===== config.mk =====
export PLATFORM = asap7
export DESIGN_NAME = sync_updown_counter_n_flat
export DESIGN_NICKNAME = d
export VERILOG_FILES = /design/src/rtl/sync_updown_counter_n_pkg.sv /design/src/rtl/sync_updown_counter_n_if.sv /design/src/rtl/sync_updown_counter_n_jk_toggle_cell.sv /design/src/rtl/sync_updown_counter_n.sv /design/src/flat_wrapper.sv
export SDC_FILE = /design/constraint.sdc
export NUM_CORES = 1
export LEC_CHECK = 0
export BUFFER_PORTS_ARGS = -buffer_cell BUFx2_ASAP7_75t_R
export CELL_PAD_IN_SITES_DETAIL_PLACEMENT = 0
export CELL_PAD_IN_SITES_GLOBAL_PLACEMENT = 2
export CORE_MARGIN = 1
export CORE_UTILIZATION = 30
export CORNER = WC
export DETAILED_ROUTE_END_ITERATION = 16
export PLACE_DENSITY = 0.9
export SLEW_MARGIN = 20
export SYNTH_ARGS = -nofsm -noshare
export SYNTH_HDL_FRONTEND = slang
export SYNTH_SLANG_ARGS = --single-unit

===== constraint.sdc =====
# times in ps, capacitances in fF
create_clock -name clk -period 1010 [get_ports clk]
set_clock_uncertainty 20 [all_clocks]
set_input_delay 151.5 -clock clk [delete_from_list [all_inputs] [get_ports clk]]
set_output_delay 151.5 -clock clk [all_outputs]
set_load 10 [all_outputs]

===== src/rtl/sync_updown_counter_n_pkg.sv =====
// Shared constants and helpers for the up/down modulo counter family.
// Direction/mode encodings and the load clamping rule live here.
package counter_pkg;

    localparam logic DIR_UP    = 1'b1;
    localparam logic DIR_DOWN  = 1'b0;
    localparam logic MODE_WRAP = 1'b0;
    localparam logic MODE_SAT  = 1'b1;

    // Values beyond the count range load as the top of the range.
    function automatic logic [63:0] clamp_load(input logic [63:0] val, input logic [63:0] modulus);
        return (val >= modulus) ? (modulus - 64'd1) : val;
    endfunction

endpackage


===== src/rtl/sync_updown_counter_n_if.sv =====
// Control/status bundle of sync_updown_counter_n; master drives controls, slave is the counter.
interface sync_updown_counter_n_if #(
    parameter int WIDTH = 4
);
    logic             en;
    logic             up;
    logic             load;
    logic [WIDTH-1:0] load_val;
    logic             clr_ovf;
    logic [WIDTH-1:0] count;
    logic             tc;
    logic             wrap;
    logic             ovf;

    modport master (
        output en, up, load, load_val, clr_ovf,
        input  count, tc, wrap, ovf
    );

    modport slave (
        input  en, up, load, load_val, clr_ovf,
        output count, tc, wrap, ovf
    );
endinterface


===== src/rtl/sync_updown_counter_n_jk_toggle_cell.sv =====
// One counter bit: JK flop with synchronous active-low clear and a parallel-load override.
module jk_toggle_cell (
    input  logic clk,
    input  logic reset,
    input  logic j,
    input  logic k,
    input  logic ld,
    input  logic d,
    output logic q
);

    always_ff @(posedge clk) begin
        if (!reset) begin
            q <= 1'b0;
        end else if (ld) begin
            q <= d;
        end else begin
            case ({j, k})
                2'b01:   q <= 1'b0;
                2'b10:   q <= 1'b1;
                2'b11:   q <= ~q;
                default: q <= q;
            endcase
        end
    end

endmodule


===== src/rtl/sync_updown_counter_n.sv =====
// Parametrised up/down modulo counter built from JK toggle cells, with load,
// wrap-or-saturate range ends, a cascadable terminal count and wrap/overflow status.
module sync_updown_counter_n
    import counter_pkg::*;
#(
    parameter int              WIDTH    = 4,
    parameter longint unsigned MODULUS  = 16,
    parameter logic            SATURATE = 1'b0
) (
    input  logic                    clk,
    input  logic                    reset,
    sync_updown_counter_n_if.slave  bus
);

    localparam logic [WIDTH-1:0] MAX_VAL = WIDTH'(MODULUS - 64'd1);

    logic [WIDTH-1:0] count_reg;
    logic [WIDTH-1:0] up_chain;
    logic [WIDTH-1:0] dn_chain;
    logic [WIDTH-1:0] toggle;
    logic [WIDTH-1:0] cell_d;
    logic [WIDTH-1:0] load_clamped;
    logic [WIDTH-1:0] end_value;
    logic             at_end;
    logic             step;
    logic             end_step;
    logic             cell_ld;
    logic             wrap_reg;
    logic             ovf_reg;

    assign step     = bus.en & ~bus.load;
    assign at_end   = (bus.up == DIR_UP) ? (count_reg == MAX_VAL) : (count_reg == '0);
    assign end_step = step & at_end;

    assign load_clamped = WIDTH'(clamp_load(64'(bus.load_val), 64'(MODULUS)));

    // At a range end the toggle chain is bypassed: the cells load either the
    // opposite end (wrap) or their own value (hold).
    assign end_value = (SATURATE == MODE_SAT)   ? count_reg :
                       (bus.up == DIR_DOWN)     ? MAX_VAL   : '0;
    assign cell_ld   = bus.load | end_step;
    assign cell_d    = bus.load ? load_clamped : end_value;

    // Bit i toggles when all lower bits are 1 (counting up) or all 0 (counting down).
    assign up_chain[0] = 1'b1;
    assign dn_chain[0] = 1'b1;

    generate
        for (genvar gi = 1; gi < WIDTH; gi++) begin : g_chain
            assign up_chain[gi] = up_chain[gi-1] &  count_reg[gi-1];
            assign dn_chain[gi] = dn_chain[gi-1] & ~count_reg[gi-1];
        end

        for (genvar gi = 0; gi < WIDTH; gi++) begin : g_cell
            assign toggle[gi] = step & ((bus.up == DIR_UP) ? up_chain[gi] : dn_chain[gi]);

            jk_toggle_cell u_cell (
                .clk   (clk),
                .reset (reset),
                .j     (toggle[gi]),
                .k     (toggle[gi]),
                .ld    (cell_ld),
                .d     (cell_d[gi]),
                .q     (count_reg[gi])
            );
        end
    endgenerate

    // A range-end step sets overflow even if clr_ovf arrives on the same edge.
    always_ff @(posedge clk) begin
        if (!reset) begin
            wrap_reg <= 1'b0;
            ovf_reg  <= 1'b0;
        end else begin
            wrap_reg <= end_step & (SATURATE == MODE_WRAP);
            if (end_step) begin
                ovf_reg <= 1'b1;
            end else if (bus.clr_ovf) begin
                ovf_reg <= 1'b0;
            end
        end
    end

    assign bus.count = count_reg;
    assign bus.tc    = end_step;
    assign bus.wrap  = wrap_reg;
    assign bus.ovf   = ovf_reg;

endmodule


===== src/flat_wrapper.sv =====
// flat-port wrapper written by rule: the top's interface ports become plain ports
module sync_updown_counter_n_flat import counter_pkg::*;
#(
    parameter int              WIDTH    = 4,
    parameter longint unsigned MODULUS  = 16,
    parameter logic            SATURATE = 1'b0
)
  (clk, reset, bus_en, bus_up, bus_load, bus_load_val, bus_clr_ovf, bus_count, bus_tc, bus_wrap, bus_ovf);
  sync_updown_counter_n_if #(.WIDTH(WIDTH)) bus_i ();
  input  logic clk;
  input  logic reset;
  input wire logic [$bits(bus_i.en)-1:0] bus_en;
  input wire logic [$bits(bus_i.up)-1:0] bus_up;
  input wire logic [$bits(bus_i.load)-1:0] bus_load;
  input wire logic [$bits(bus_i.load_val)-1:0] bus_load_val;
  input wire logic [$bits(bus_i.clr_ovf)-1:0] bus_clr_ovf;
  output wire logic [$bits(bus_i.count)-1:0] bus_count;
  output wire logic [$bits(bus_i.tc)-1:0] bus_tc;
  output wire logic [$bits(bus_i.wrap)-1:0] bus_wrap;
  output wire logic [$bits(bus_i.ovf)-1:0] bus_ovf;
  assign bus_i.en = bus_en;
  assign bus_i.up = bus_up;
  assign bus_i.load = bus_load;
  assign bus_i.load_val = bus_load_val;
  assign bus_i.clr_ovf = bus_clr_ovf;
  assign bus_count = bus_i.count;
  assign bus_tc = bus_i.tc;
  assign bus_wrap = bus_i.wrap;
  assign bus_ovf = bus_i.ovf;
  sync_updown_counter_n #(.WIDTH(WIDTH), .MODULUS(MODULUS), .SATURATE(SATURATE)) u_core (.clk(clk), .reset(reset), .bus(bus_i));
endmodule

Word level (Yosys, flattened, before mapping)
Cells that the tools add are included.

storage, ports and cells
  bits in registers = 6
  bits of input ports = 10
  word-level logic and storage cells = 56

operators by class
  equality and inequality tests = 13
  mux-type cells = 16
  bitwise logic cells = 15
  reduce and logical (&&, ||, !) cells = 6

operators by type and width
  cell                                                  number
  equality test 2 bit (second input constant)           8
  nonzero test 4 bit                                    4
  case mux 1 bit (3 select lines)                       4
  two-way mux 1 bit                                     10
  AND 1 bit                                             9
  equality test 2 x 1 -> 1 bit (second input constant)  4
  two-way mux 4 bit                                     2
  inverter 1 bit                                        5
  equality test 4 bit (second input constant)           1
  logical NOT 4 bit                                     1
  nonzero test 2 bit                                    1
  OR 1 bit                                              1

Depth between registers and ports, before layout
Gate-level depths: netlist (run 1).

  depth after elaboration = 8
  mapped depth = 5

Hierarchy
Synthesis (run 1) repeated with hierarchy kept, for this count alone.

unflattened totals
  cell total of the unflattened synthesis = 65
  area total of the unflattened synthesis = 6.896 um2

by module, submodules not included
  module                 times used  cells each  area an instance (um2)
  sync_updown_counter_n  1           33          3.572
  jk_toggle_cell         4           8           0.831

Least setup slack after synthesis (run 1)
No wires, ideal clock.

  kind = input to output
  start point = input port bus_up
  end point = output port bus_tc
  data arrival time = 331.2 ps
  slack = 507.3 ps
  cell stages on the path = 3
  path through = INVx1 OR5x1 AOI21x1

on the way
  longest elaborated chain between the ends = 2

RTL lines
  element            RTL line                     RTL
  from (decl)        flat_wrapper.sv:13           input wire logic [$bits(bus_i.up)-1:0] bus_up;
  two-way mux 1 bit  sync_updown_counter_n.sv:32  assign at_end = (bus.up == DIR_UP) ? (count_reg == MAX_VAL) : (count_reg == '0);
  AND 1 bit          sync_updown_counter_n.sv:33  assign end_step = step & at_end;
  to (decl)          flat_wrapper.sv:18           output wire logic [$bits(bus_i.tc)-1:0] bus_tc;

Every way passes these cells.

Final worst setup path (run 1)
Ends and elaborated chain as after synthesis.

==> results.py, run 1 <==
metrics = {
    "status": {
        "status": "complete, no violations",
    },
    "power_and_ir_drop": {
        "power.net_switching_mw": 0.00551,
        "power_switching_share_pct": 34.4,
        "worst_ir_drop_vdd_mv": 0.622,
        "ratio_of_total_power_to_cell_area_mw_per_mm2": 1980,
        "power.share.combinational_pct": 32.3,
        "clockPowerShare_pct": 26.8,
        "power.static_leakage_nw": 91.2,
        "p_int_mw": 0.0104,
        "seqPwrFrac_pct": 40.9,
    },
    "clock_network": {
        "cts.root.buffer_cell": "BUFx2_ASAP7_75t_R",
        "clk_pin_slew_worst_paths_ps": 19,
        "clkSinkCount": 6,
        "clock_tree.htree_level_count": 1,
        "worstSkewPairLatency_ps": 52,
        "cts-hold-fix-buffers": 0,
        "postCtsResizedCells": 0,
        "tritoncts.num_buffers": 3,
        "post-cts-setup-buffer-count": 0,
        "tritoncts": "done",
        "cts-root-to-sink-buffers": 2,
    },
    "yosys": {
        "cell_types_occupying_the_most_area_after_synthesis": "DFFHQNx1_ASAP7_75t_R, AND4x1_ASAP7_75t_R, OA21x2_ASAP7_75t_R, OR3x1_ASAP7_75t_R, BUFx2_ASAP7_75t_R",
        "net_count_of_the_mapped_netlist": 62,
        "number_of_different_library_cells_in_the_post_synthesis_netlist": 24,
        "syn-mean-instance-area_um2": 0.116,
        "synth.yosys.warnings": 1,
        "syn_area_um2": 6.05,
        "synthesis.instances": 52,
        "synth_seq_area_share_pct": 28.9,
        "yosysTopAreaCellShare_pct": 28.9,
        "synth.ff_latch_count": 6,
        "synth.largest_area_cell": "DFFHQNx1_ASAP7_75t_R",
    },
    "detailed_routing": {
        "antenna_left": 0,
        "vias_per_cell": 5.26,
        "drt-total-wl_um": 123,
        "route.vias.total": 521,
        "initialDrtViolationCount": 3,
        "drt-pass1-iter-count": 2,
        "drc_viols": 0,
        "detail_route.wl_per_cell_um": 1.24,
    },
    "timing": {
        "worst_slack_ps": 448,
        "fmax_ghz": 1.78,
        "finalWorstPathRequiredPeriod_ps": 562,
        "max_slew.worst_pin.slew_ps": 103,
        "setup_tns_after_final_layout_ps": 0,
        "timing.slew.headroom_pct": 67.8,
        "hold_violations": 0,
        "slew_viol_final": 0,
        "setup_repair_after_global_routing_missed_its_margin": "no",
        "timing.final.setup_violations": 0,
        "final_min_period_over_clock_period_pct": 55.6,
    },
    "die": {
        "floorplan.initialDensity_pct": 31.6,
        "dieArea_um2": 42.1,
        "top_level_ports": 17,
        "chipHeight_um": 6.49,
        "die_width_um": 6.49,
        "rows": 16,
        "coreArea_um2": 19.1,
    },
    "layout": {
        "largest_reg_flops": 4,
        "drive_gt1_share_pct": 49.3,
        "flow.area_growth_from_synthesis_pct": 33.5,
        "antenna_cell_count": 0,
        "final_util_pct": 42.2,
        "total_nets_final": 79,
    },
    "hold_path": {
        "worstHoldEndpoint": "u_core.bus.ovf",
        "hold_path_startpoint": "u_core.bus.ovf",
        "hold_class": "flip-flop to flip-flop",
        "min_path_cells": 2,
    },
    "critical_path": {
        "cp_max_fo": 5,
        "crit_path_arrival_time_ps": 390,
        "critical_path.reg2reg.startpoint": "u_core.g_cell[1].u_cell.q",
        "rr_worst_depth": 4,
        "worstPathRequired_ps": 839,
        "crit-reg2reg-capture": "u_core.g_cell[3].u_cell.q",
        "slack_of_the_worst_reg_to_reg_path_ps": 655,
        "worst_setup_path_end_kind": "output pin",
        "criticalPathCategory": "primary input to output pin",
        "worst_setup_path_start_kind": "primary input",
    },
    "placed_design": {
        "post-dp-hpwl_um": 99.6,
        "io_buffers": 16,
        "gp_routability_congestion": 0.478,
        "post-place-ws_ps": 450,
    },
    "global_route": {
        "groute.usage.overall_pct": 3.86,
        "grt_pass1_wl_um": 200,
        "largest_net_degree_at_the_start_of_global_routing": 9,
        "first_global_vias": 476,
        "globalRouteOverflowTotal": 0,
    },
    "run": {
        "cap_violations": 0,
    },
}
-- cells in the mapped netlist --
master and number:
DFFHQNx1_ASAP7_75t_R 6, AND4x1_ASAP7_75t_R 4, AOI21x1_ASAP7_75t_R 1, AOI211x1_ASAP7_75t_R 1, AND5x1_ASAP7_75t_R 1, OA21x2_ASAP7_75t_R 4, OR2x2_ASAP7_75t_R 1, OR5x1_ASAP7_75t_R 2
INVx1_ASAP7_75t_R 5, NAND2x1_ASAP7_75t_R 2, XOR2x2_ASAP7_75t_R 1, INVx4_ASAP7_75t_R 1, INVx2_ASAP7_75t_R 3, AND2x2_ASAP7_75t_R 2, AND3x1_ASAP7_75t_R 1, BUFx2_ASAP7_75t_R 4
XNOR2x2_ASAP7_75t_R 1, AO221x1_ASAP7_75t_R 1, OA211x2_ASAP7_75t_R 1, OR4x1_ASAP7_75t_R 1, NOR3x1_ASAP7_75t_R 1, AO21x1_ASAP7_75t_R 2, NOR2x1_ASAP7_75t_R 2, OR3x1_ASAP7_75t_R 4
-- power by group through the flow --
stage	registers, mW	clock network, mW	logic, mW
2_1_floorplan	0.00662	0	0.00409
3_3_place_gp	0.00671	0	0.00518
3_5_place_dp	0.00670	0	0.00520
4_1_cts	0.00655	0.00432	0.00520
5_1_grt	0.00657	0.00463	0.00536
6_report	0.00655	0.00429	0.00518
-- worst max-delay path, stage by stage --
cell	delay, ps
BUFx2_ASAP7_75t_R	30
INVx1_ASAP7_75t_R	26
OR5x1_ASAP7_75t_R	78
AOI21x1_ASAP7_75t_R	34
BUFx2_ASAP7_75t_R	69
-- cell families after synthesis --
kind of cell    count (synthesis)  share of synthesized area [%]
simple gates                   21                           34.2
flops                           6                           28.9
buf+inv                        13                           12.8
xor+xnor                        2                           5.30
compound gates                 10                           18.8
-- placed cells by master, fill, tap and decap left out --
master	Yosys	final
AOI21x1_ASAP7_75t_R	1	1
NAND2x1_ASAP7_75t_R	2	2
BUFx2_ASAP7_75t_R	4	19
AND4x1_ASAP7_75t_R	4	4
OR4x1_ASAP7_75t_R	1	1
AND3x1_ASAP7_75t_R	1	1
AO221x1_ASAP7_75t_R	1	1
NOR3x1_ASAP7_75t_R	1	1
AND5x1_ASAP7_75t_R	1	1
DFFHQNx1_ASAP7_75t_R	6	6
XNOR2x2_ASAP7_75t_R	1	1
INVx2_ASAP7_75t_R	3	3
INVx4_ASAP7_75t_R	1	1
AND2x2_ASAP7_75t_R	2	2
NOR2x1_ASAP7_75t_R	2	2
OA21x2_ASAP7_75t_R	4	4
XOR2x2_ASAP7_75t_R	1	1
OR2x2_ASAP7_75t_R	1	1
AO21x1_ASAP7_75t_R	2	2
OR5x1_ASAP7_75t_R	2	2
INVx1_ASAP7_75t_R	5	5
OA211x2_ASAP7_75t_R	1	1
OR3x1_ASAP7_75t_R	4	4
AOI211x1_ASAP7_75t_R	1	1
-- metrics by stage --
step                power [mW]  std cells  instance area (um^2)  hold WS [ps]
CTS                     0.0161         99                  8.08          95.4
global route            0.0166         99                  8.08          97.7
floorplan               0.0107         52                  6.05          89.1
global placement        0.0119         96                  7.86          95.1
detailed placement      0.0119         96                  7.86          95.4
finish                  0.0160         99                  8.08          93.4
-- how the worst max path moves through the flow --
stage / startpoint / endpoint / slack (ps) / cells after the start
2_1_floorplan: bus_up / bus_tc / 507 / 3
3_3_place_gp: bus_up / bus_tc / 454 / 5
3_5_place_dp: bus_up / bus_tc / 450 / 5
6_report: bus_up / bus_tc / 448 / 5
5_1_grt: bus_up / bus_tc / 441 / 5
4_1_cts: bus_up / bus_tc / 449 / 5
-- layout make-up --
cell class,instances,area (um^2)
flip-flops and latches,6,1.75
inverters,9,0.481
clock buffers,3,0.219
fillers,106,11.1
repair buffers,16,1.17
well taps,32,0.933
multi-input cells,33,3.53
-- metal layers --
layer  wire, um  vias up  global-route usage (%)
M1            -      212                       -
M2           48      266                    8.11
M3           55       36                    6.28
M4           15        7                    3.70
M5            5        0                    1.23
M6            0        0                       0
M7            0        -                       0
No activity file was read; power rests on OpenSTA's default activity.
==> run 2: changes to the inputs <==
--- a/config.mk
+++ b/config.mk
@@ -9,10 +9,10 @@
 export CELL_PAD_IN_SITES_DETAIL_PLACEMENT = 0
 export CELL_PAD_IN_SITES_GLOBAL_PLACEMENT = 2
 export CORE_MARGIN = 1
-export CORE_UTILIZATION = 30
+export CORE_UTILIZATION = 28
 export CORNER = WC
 export DETAILED_ROUTE_END_ITERATION = 16
-export PLACE_DENSITY = 0.9
+export PLACE_DENSITY = 0.86
 export SLEW_MARGIN = 20
 export SYNTH_ARGS = -nofsm -noshare
 export SYNTH_HDL_FRONTEND = slang
==> constraint.sdc (replaced) <==
# times in ps, capacitances in fF
create_clock -name clk -period 570 [get_ports clk]
set_clock_uncertainty 20 [all_clocks]
set_input_delay 85.5 -clock clk [delete_from_list [all_inputs] [get_ports clk]]
set_output_delay 85.5 -clock clk [all_outputs]
set_load 10 [all_outputs]
==> run 2 against run 1 <==
Sequential power is 77% higher; critical path depth is 1 lower; register-to-register slack worse by 440 ps; first-iteration DRC count is 33% higher; non-clock buffer count stayed put.
==> results.py, run 2 (synthesis gave the netlist of run 1 again) <==
metrics = {
    "detailed_routing": {
        "detail_route.wirelength.m2_um": 45,
        "detail_route.wl_per_cell_um": 1.22,
        "route.vias.total": 511,
        "drt-total-wl_um": 121,
        "antenna_left": 0,
        "drt-pass1-iter-count": 2,
        "initialDrtViolationCount": 4,
        "wl_m3_um": 48,
        "drc_viols": 0,
        "vias_per_cell": 5.16,
        "wl_m4_um": 19,
    },
    "timing": {
        "fmax_ghz": 2.08,
        "hold_ws_ps": 54.6,
        "hold_violations": 0,
        "finalWorstPathRequiredPeriod_ps": 480,
        "timing.final.setup_violations": 0,
        "timing.slew.headroom_pct": 67.9,
        "setup_tns_after_final_layout_ps": 0,
        "max_slew.worst_pin.slew_ps": 103,
        "slew_viol_final": 0,
        "setup_repair_after_global_routing_missed_its_margin": "no",
        "final_min_period_over_clock_period_pct": 84.2,
    },
    "critical_path": {
        "worst_setup_path_end_kind": "output pin",
        "slack_of_the_worst_reg_to_reg_path_ps": 215,
        "criticalPathCategory": "flip-flop to output pin",
        "crit_path_max_incr_delay_ps": 117,
        "worst_setup_path_start_kind": "flip-flop",
        "cp-startpoint": "u_core.g_cell[1].u_cell.q",
        "timing.critical_path.buf_inv": 2,
        "critical_path.reg2reg.startpoint": "u_core.g_cell[1].u_cell.q",
        "rr_worst_depth": 4,
        "crit_path_cell_trace": "INVx4 -> OR5x1 -> AOI21x1 -> BUFx2",
        "cp-endpoint": "bus_tc",
        "critical_path.top_delay_family": "flip-flops",
        "cp_max_fo": 6,
        "crit-reg2reg-capture": "u_core.g_cell[3].u_cell.q",
        "critical_path_depth": 4,
        "crit_path_arrival_time_ps": 375,
        "worstPathRequired_ps": 465,
        "worst_path_max_delay_cell": "DFFHQNx1_ASAP7_75t_R",
    },
    "layout": {
        "largest_reg_flops": 4,
        "total_nets_final": 79,
        "layout.cells.most_common_list": "BUFx2_ASAP7_75t_R, DFFHQNx1_ASAP7_75t_R, INVx1_ASAP7_75t_R",
        "multi_input_comb_area_um2": 3.53,
        "flow.area_growth_from_synthesis_pct": 33.5,
        "drive_gt1_share_pct": 49.3,
        "fin_cells": 99,
        "antenna_cell_count": 0,
        "final_util_pct": 40.7,
        "register_area_um2": 1.75,
        "layout_commonest_cell": "BUFx2_ASAP7_75t_R",
        "layout.filler_cells": 127,
    },
    "hold_path": {
        "min_path_cells": 2,
        "hold_class": "primary input to flip-flop",
    },
    "global_route": {
        "first_global_vias": 524,
        "groute.layer.m3.usage_pct": 6.09,
        "use_m4_pct": 3.88,
        "largest_net_degree_at_the_start_of_global_routing": 9,
        "globalRouteOverflowTotal": 0,
        "grt_pass1_wl_um": 201,
        "grt_use_m2_pct": 7.77,
        "groute.usage.overall_pct": 3.93,
        "global_route.peak_usage_layer": "M2",
    },
    "run": {
        "cap_violations": 0,
    },
    "power_and_ir_drop": {
        "power_switching_share_pct": 34.9,
        "power.net_switching_mw": 0.00992,
        "ratio_of_total_power_to_cell_area_mw_per_mm2": 3520,
        "clockPowerShare_pct": 27.5,
        "seqPwrFrac_pct": 40.7,
        "power.static_leakage_nw": 91.2,
        "worst_ir_drop_vdd_mv": 1.12,
        "p_int_mw": 0.0184,
        "p_total_mw": 0.0285,
        "power.share.combinational_pct": 31.8,
    },
    "die": {
        "top_level_ports": 17,
        "dieArea_um2": 44.2,
        "rows": 16,
        "coreArea_um2": 19.8,
        "chipHeight_um": 6.65,
        "die_width_um": 6.65,
        "floorplan.initialDensity_pct": 30.5,
    },
    "clock_network": {
        "cts.root.buffer_cell": "BUFx2_ASAP7_75t_R",
        "cts-root-to-sink-buffers": 2,
        "postCtsResizedCells": 0,
        "post-cts-setup-buffer-count": 0,
        "tritoncts.num_buffers": 3,
        "cts-hold-fix-buffers": 0,
        "worstSkewPairLatency_ps": 54,
        "tritoncts": "done",
        "clock_tree.htree_level_count": 1,
        "clkSinkCount": 6,
        "clk_pin_slew_worst_paths_ps": 21,
    },
    "placed_design": {
        "gp_routability_congestion": 0.468,
        "io_buffers": 16,
        "post-dp-hpwl_um": 97.3,
        "place_inst": 96,
    },
    "status": {
        "status": "complete, no violations",
    },
}
[run 2: power by group through the flow]
stage                     Sequential, mW  Clock, mW  Combinational [mW]
after global placement            0.0119          0             0.00910
after global routing              0.0116    0.00840             0.00945
after floorplan                   0.0117          0             0.00721
final                             0.0116    0.00783             0.00905
after CTS                         0.0116    0.00790             0.00912
after detailed placement          0.0118          0             0.00912
[run 2: area by class of cell]
class / count / share of cell area [%]
repair buffers: 16 / 14.4
clock buffers: 3 / 2.71
flip-flops and latches: 6 / 21.7
inverters: 9 / 5.96
well taps: 32 / 11.6
multi-input cells: 33 / 43.7
[run 2: routing by layer]
layer	vias to the layer above	share of wire, %
M2	247	37
M1	212	-
M6	0	0
M3	42	40
M7	-	0
M5	0	5.8
M4	10	16
[run 2: how the worst min path moves through the flow]
stage / end / startpoint
2_1_floorplan: u_core.bus.ovf / reset
3_3_place_gp: u_core.bus.ovf / u_core.bus.ovf
3_5_place_dp: u_core.bus.ovf / u_core.bus.ovf
4_1_cts: u_core.g_cell[1].u_cell.q / reset
5_1_grt: u_core.g_cell[1].u_cell.q / reset
6_report: u_core.g_cell[1].u_cell.q / reset
[run 2: per-stage QoR]
step | worst slack (ps) | cell area (um^2)
finish | 89.8 | 8.08
global route | 74.7 | 8.08
CTS | 89.1 | 8.08
detailed placement | 142 | 7.86
global placement | 145 | 7.86
floorplan | 157 | 6.05
==> run 3: changes to the inputs <==
--- a/config.mk
+++ b/config.mk
@@ -5,14 +5,16 @@
 export SDC_FILE = /design/constraint.sdc
 export NUM_CORES = 1
 export LEC_CHECK = 0
+export ABC_AREA = 1
 export BUFFER_PORTS_ARGS = -buffer_cell BUFx2_ASAP7_75t_R
 export CELL_PAD_IN_SITES_DETAIL_PLACEMENT = 0
 export CELL_PAD_IN_SITES_GLOBAL_PLACEMENT = 2
+export CORE_ASPECT_RATIO = 1.4
 export CORE_MARGIN = 1
 export CORE_UTILIZATION = 28
 export CORNER = WC
 export DETAILED_ROUTE_END_ITERATION = 16
-export PLACE_DENSITY = 0.86
+export PLACE_DENSITY = 0.84
 export SLEW_MARGIN = 20
 export SYNTH_ARGS = -nofsm -noshare
 export SYNTH_HDL_FRONTEND = slang
==> constraint.sdc (replaced) <==
# times in ps, capacitances in fF
create_clock -name clk -period 400 [get_ports clk]
set_clock_uncertainty 20 [all_clocks]
set_input_delay 60 -clock clk [delete_from_list [all_inputs] [get_ports clk]]
set_output_delay 60 -clock clk [all_outputs]
set_load 10 [all_outputs]
==> run 3 against run 2 <==
Synthesized cell count is 35% higher; combinational power grew 140%; via count increased by 14%; largest cell class unchanged; critical endpoint unchanged.
==> results.py, run 3 <==
metrics = {
    "status": {
        "status": "complete, no violations",
    },
    "power_and_ir_drop": {
        "p_int_mw": 0.0301,
        "power_switching_share_pct": 38.1,
        "power.static_leakage_nw": 131,
        "power.net_switching_mw": 0.0186,
        "power.share.combinational_pct": 44.8,
        "clockPowerShare_pct": 21.7,
        "seqPwrFrac_pct": 33.6,
        "ratio_of_total_power_to_cell_area_mw_per_mm2": 4370,
        "worst_ir_drop_vdd_mv": 1.43,
    },
    "yosys": {
        "number_of_different_library_cells_in_the_post_synthesis_netlist": 21,
        "net_count_of_the_mapped_netlist": 80,
        "synthesis.instances": 70,
        "synth_top_cells_by_count": "INVx1_ASAP7_75t_R, AOI21x1_ASAP7_75t_R, NAND2x1_ASAP7_75t_R",
        "synth.yosys.warnings": 1,
        "yosys.cell_count.top_type": "INVx1_ASAP7_75t_R",
        "syn-mean-instance-area_um2": 0.114,
        "syn_area_um2": 7.99,
        "synth_seq_area_share_pct": 21.9,
        "synth.ff_latch_count": 6,
        "yosysTopAreaCellShare_pct": 21.9,
        "synth.largest_area_cell": "DFFHQNx1_ASAP7_75t_R",
        "synth_flop_cell": "DFFHQNx1_ASAP7_75t_R",
        "cell_types_occupying_the_most_area_after_synthesis": "DFFHQNx1_ASAP7_75t_R, AOI21x1_ASAP7_75t_R, NAND2x1_ASAP7_75t_R, INVx1_ASAP7_75t_R, NAND2x2_ASAP7_75t_R",
        "synth-async-reset-ratio_pct": 0,
    },
    "timing": {
        "final_min_period_over_clock_period_pct": 98.6,
        "finalWorstPathRequiredPeriod_ps": 395,
        "fmax_ghz": 2.53,
        "slew_viol_final": 0,
        "timing.slew.headroom_pct": 74.6,
        "hold_violations": 0,
        "worst_slack_ps": 5.44,
        "max_slew.worst_pin.slew_ps": 81.2,
        "timing.final.setup_violations": 0,
        "setup_repair_after_global_routing_missed_its_margin": "yes",
    },
    "critical_path": {
        "worstPathRequired_ps": 320,
        "crit_path_max_incr_delay_ps": 99,
        "cpMostUsedCell": "NAND2x2_ASAP7_75t_R",
        "worst_setup_path_end_kind": "output pin",
        "worst_setup_path_start_kind": "flip-flop",
        "cp_max_fo": 3,
        "crit_path_arrival_time_ps": 315,
        "crit_path_cell_trace": "NAND2x2 -> NOR2x2 -> NAND2x2 -> NAND2x2 -> AND2x4 -> BUFx12f",
        "worst_path_max_delay_cell": "DFFHQNx1_ASAP7_75t_R",
        "timing.critical_path.buf_inv": 1,
        "critical_path.top_delay_family": "simple AND/OR/NAND/NOR gates",
        "criticalPathCategory": "flip-flop to output pin",
    },
    "detailed_routing": {
        "antenna_left": 0,
        "drt-pass1-iter-count": 2,
        "vias_per_cell": 4.18,
        "drc_viols": 0,
        "route.vias.total": 585,
        "drt-total-wl_um": 140,
        "detail_route.wl_per_cell_um": 1.00,
        "initialDrtViolationCount": 7,
    },
    "die": {
        "top_level_ports": 17,
        "die_width_um": 6.51,
        "coreArea_um2": 27.8,
        "chipHeight_um": 8.32,
        "dieArea_um2": 54.2,
        "rows": 23,
        "floorplan.initialDensity_pct": 28.7,
    },
    "clock_network": {
        "clk_pin_slew_worst_paths_ps": 19,
        "tritoncts": "done",
        "clkSinkCount": 6,
        "worstSkewPairLatency_ps": 52,
        "cts.root.buffer_cell": "BUFx2_ASAP7_75t_R",
        "tritoncts.num_buffers": 3,
        "cts-root-to-sink-buffers": 2,
        "clock_tree.htree_level_count": 1,
    },
    "placed_design": {
        "post-dp-hpwl_um": 121,
        "post-place-ws_ps": 28.7,
        "dpl-instance-area_um2": 10.1,
        "io_buffers": 16,
        "gp_routability_congestion": 0.463,
    },
    "layout": {
        "antenna_cell_count": 0,
        "final_cell_area_um2": 11.2,
        "layout_commonest_cell": "BUFx2_ASAP7_75t_R",
        "total_nets_final": 106,
        "largest_reg_flops": 4,
        "drive_gt1_share_pct": 50.0,
        "layout.cells.most_common_list": "BUFx2_ASAP7_75t_R, INVx1_ASAP7_75t_R, NAND2x1_ASAP7_75t_R, AOI21x1_ASAP7_75t_R, DFFHQNx1_ASAP7_75t_R",
        "flow.area_growth_from_synthesis_pct": 40.0,
    },
    "global_route": {
        "largest_net_degree_at_the_start_of_global_routing": 7,
        "first_global_vias": 606,
        "globalRouteOverflowTotal": 0,
        "grt_pass1_wl_um": 233,
        "groute.usage.overall_pct": 3.48,
    },
    "run": {
        "cap_violations": 0,
    },
    "hold_path": {
        "hold_class": "primary input to flip-flop",
    },
}
-- run 3: cell count changes after synthesis, sizes merged, moves of 3 or more --
cell	previous run	this run
OR3	4	0
AOI21	1	9
AND4	4	0
NOR2	2	5
NAND2	2	12
INV	9	14
-- run 3: repair_timing --
action,in CTS,in global routing
setup endpoints to repair,1,4
pin swaps,2,3
hold buffers,0,0
resized for setup,4,1
setup buffers,5,4
hold endpoints to repair,0,0
-- run 3: metal layers --
metal	GRT usage, %	routed length (um)	vias to the layer above
M2	5.76	43	293
M7	0	0	-
M5	2.29	9	0
M3	7.03	76	19
M4	1.96	11	11
M1	-	-	262
M6	0	0	0
-- run 3: power groups by stage --
stage          Combinational (mW)  Sequential (mW)  Clock [mW]
2_1_floorplan              0.0168           0.0168           0
3_3_place_gp               0.0193           0.0169           0
3_5_place_dp               0.0193           0.0169           0
4_1_cts                    0.0211           0.0165      0.0107
5_1_grt                    0.0230           0.0165      0.0115
6_report                   0.0219           0.0164      0.0106
-- run 3: worst reg2reg max path, stage delays in order (launching register included) --
cell,delay [ps]
DFFHQNx1_ASAP7_75t_R,100
NAND2x2_ASAP7_75t_R,28
BUFx2_ASAP7_75t_R,35
BUFx2_ASAP7_75t_R,28
OR4x2_ASAP7_75t_R,81
OA21x2_ASAP7_75t_R,36
AOI21x1_ASAP7_75t_R,16
-- run 3: cell families (layout without fill, tap and decap cells) --
logic type | after synthesis | in the layout | share of synthesized area [%]
flip-flops | 6 | 6 | 21.9
AND/OR/NAND/NOR | 24 | 24 | 33.8
XOR/XNOR | 2 | 2 | 4.01
AO/OA/AOI/OAI | 18 | 18 | 24.6
buffers and inverters | 20 | 44 | 15.7
-- run 3: area by class of cell --
cell class	count	area [um^2]
clock buffer	3	0.219
fill	158	16.7
inverter	14	0.671
multi-input combinational	44	5.04
sequential	6	1.75
tap	46	1.34
timing repair buffer	27	2.16
-- run 3: final timing paths --
path	start	end	slack [ps]	cells past startpoint
max	u_core.g_cell[0].u_cell.q	bus_tc	5	6
min	reset	u_core.bus.ovf	33	2
max reg2reg	u_core.g_cell[1].u_cell.q	u_core.g_cell[2].u_cell.q	34	6
min reg2reg	u_core.bus.ovf	u_core.bus.ovf	93	2
-- run 3: through the flow --
| stage | power, mW | instances | util (%) | hold WS (ps) | TNS, ps |
|---|---|---|---|---|---|
| floorplan | 0.0336 | 70 | - | 57.6 | 0 |
| global placement | 0.0362 | 129 | 36.4 | 89.8 | 0 |
| detailed placement | 0.0363 | 129 | 36.4 | 89.3 | 0 |
| CTS | 0.0482 | 137 | 39.0 | 32.2 | 0 |
| global route | 0.0509 | 140 | 40.2 | 29.8 | -7.94 |
| finish | 0.0489 | 140 | 40.2 | 32.7 | 0 |
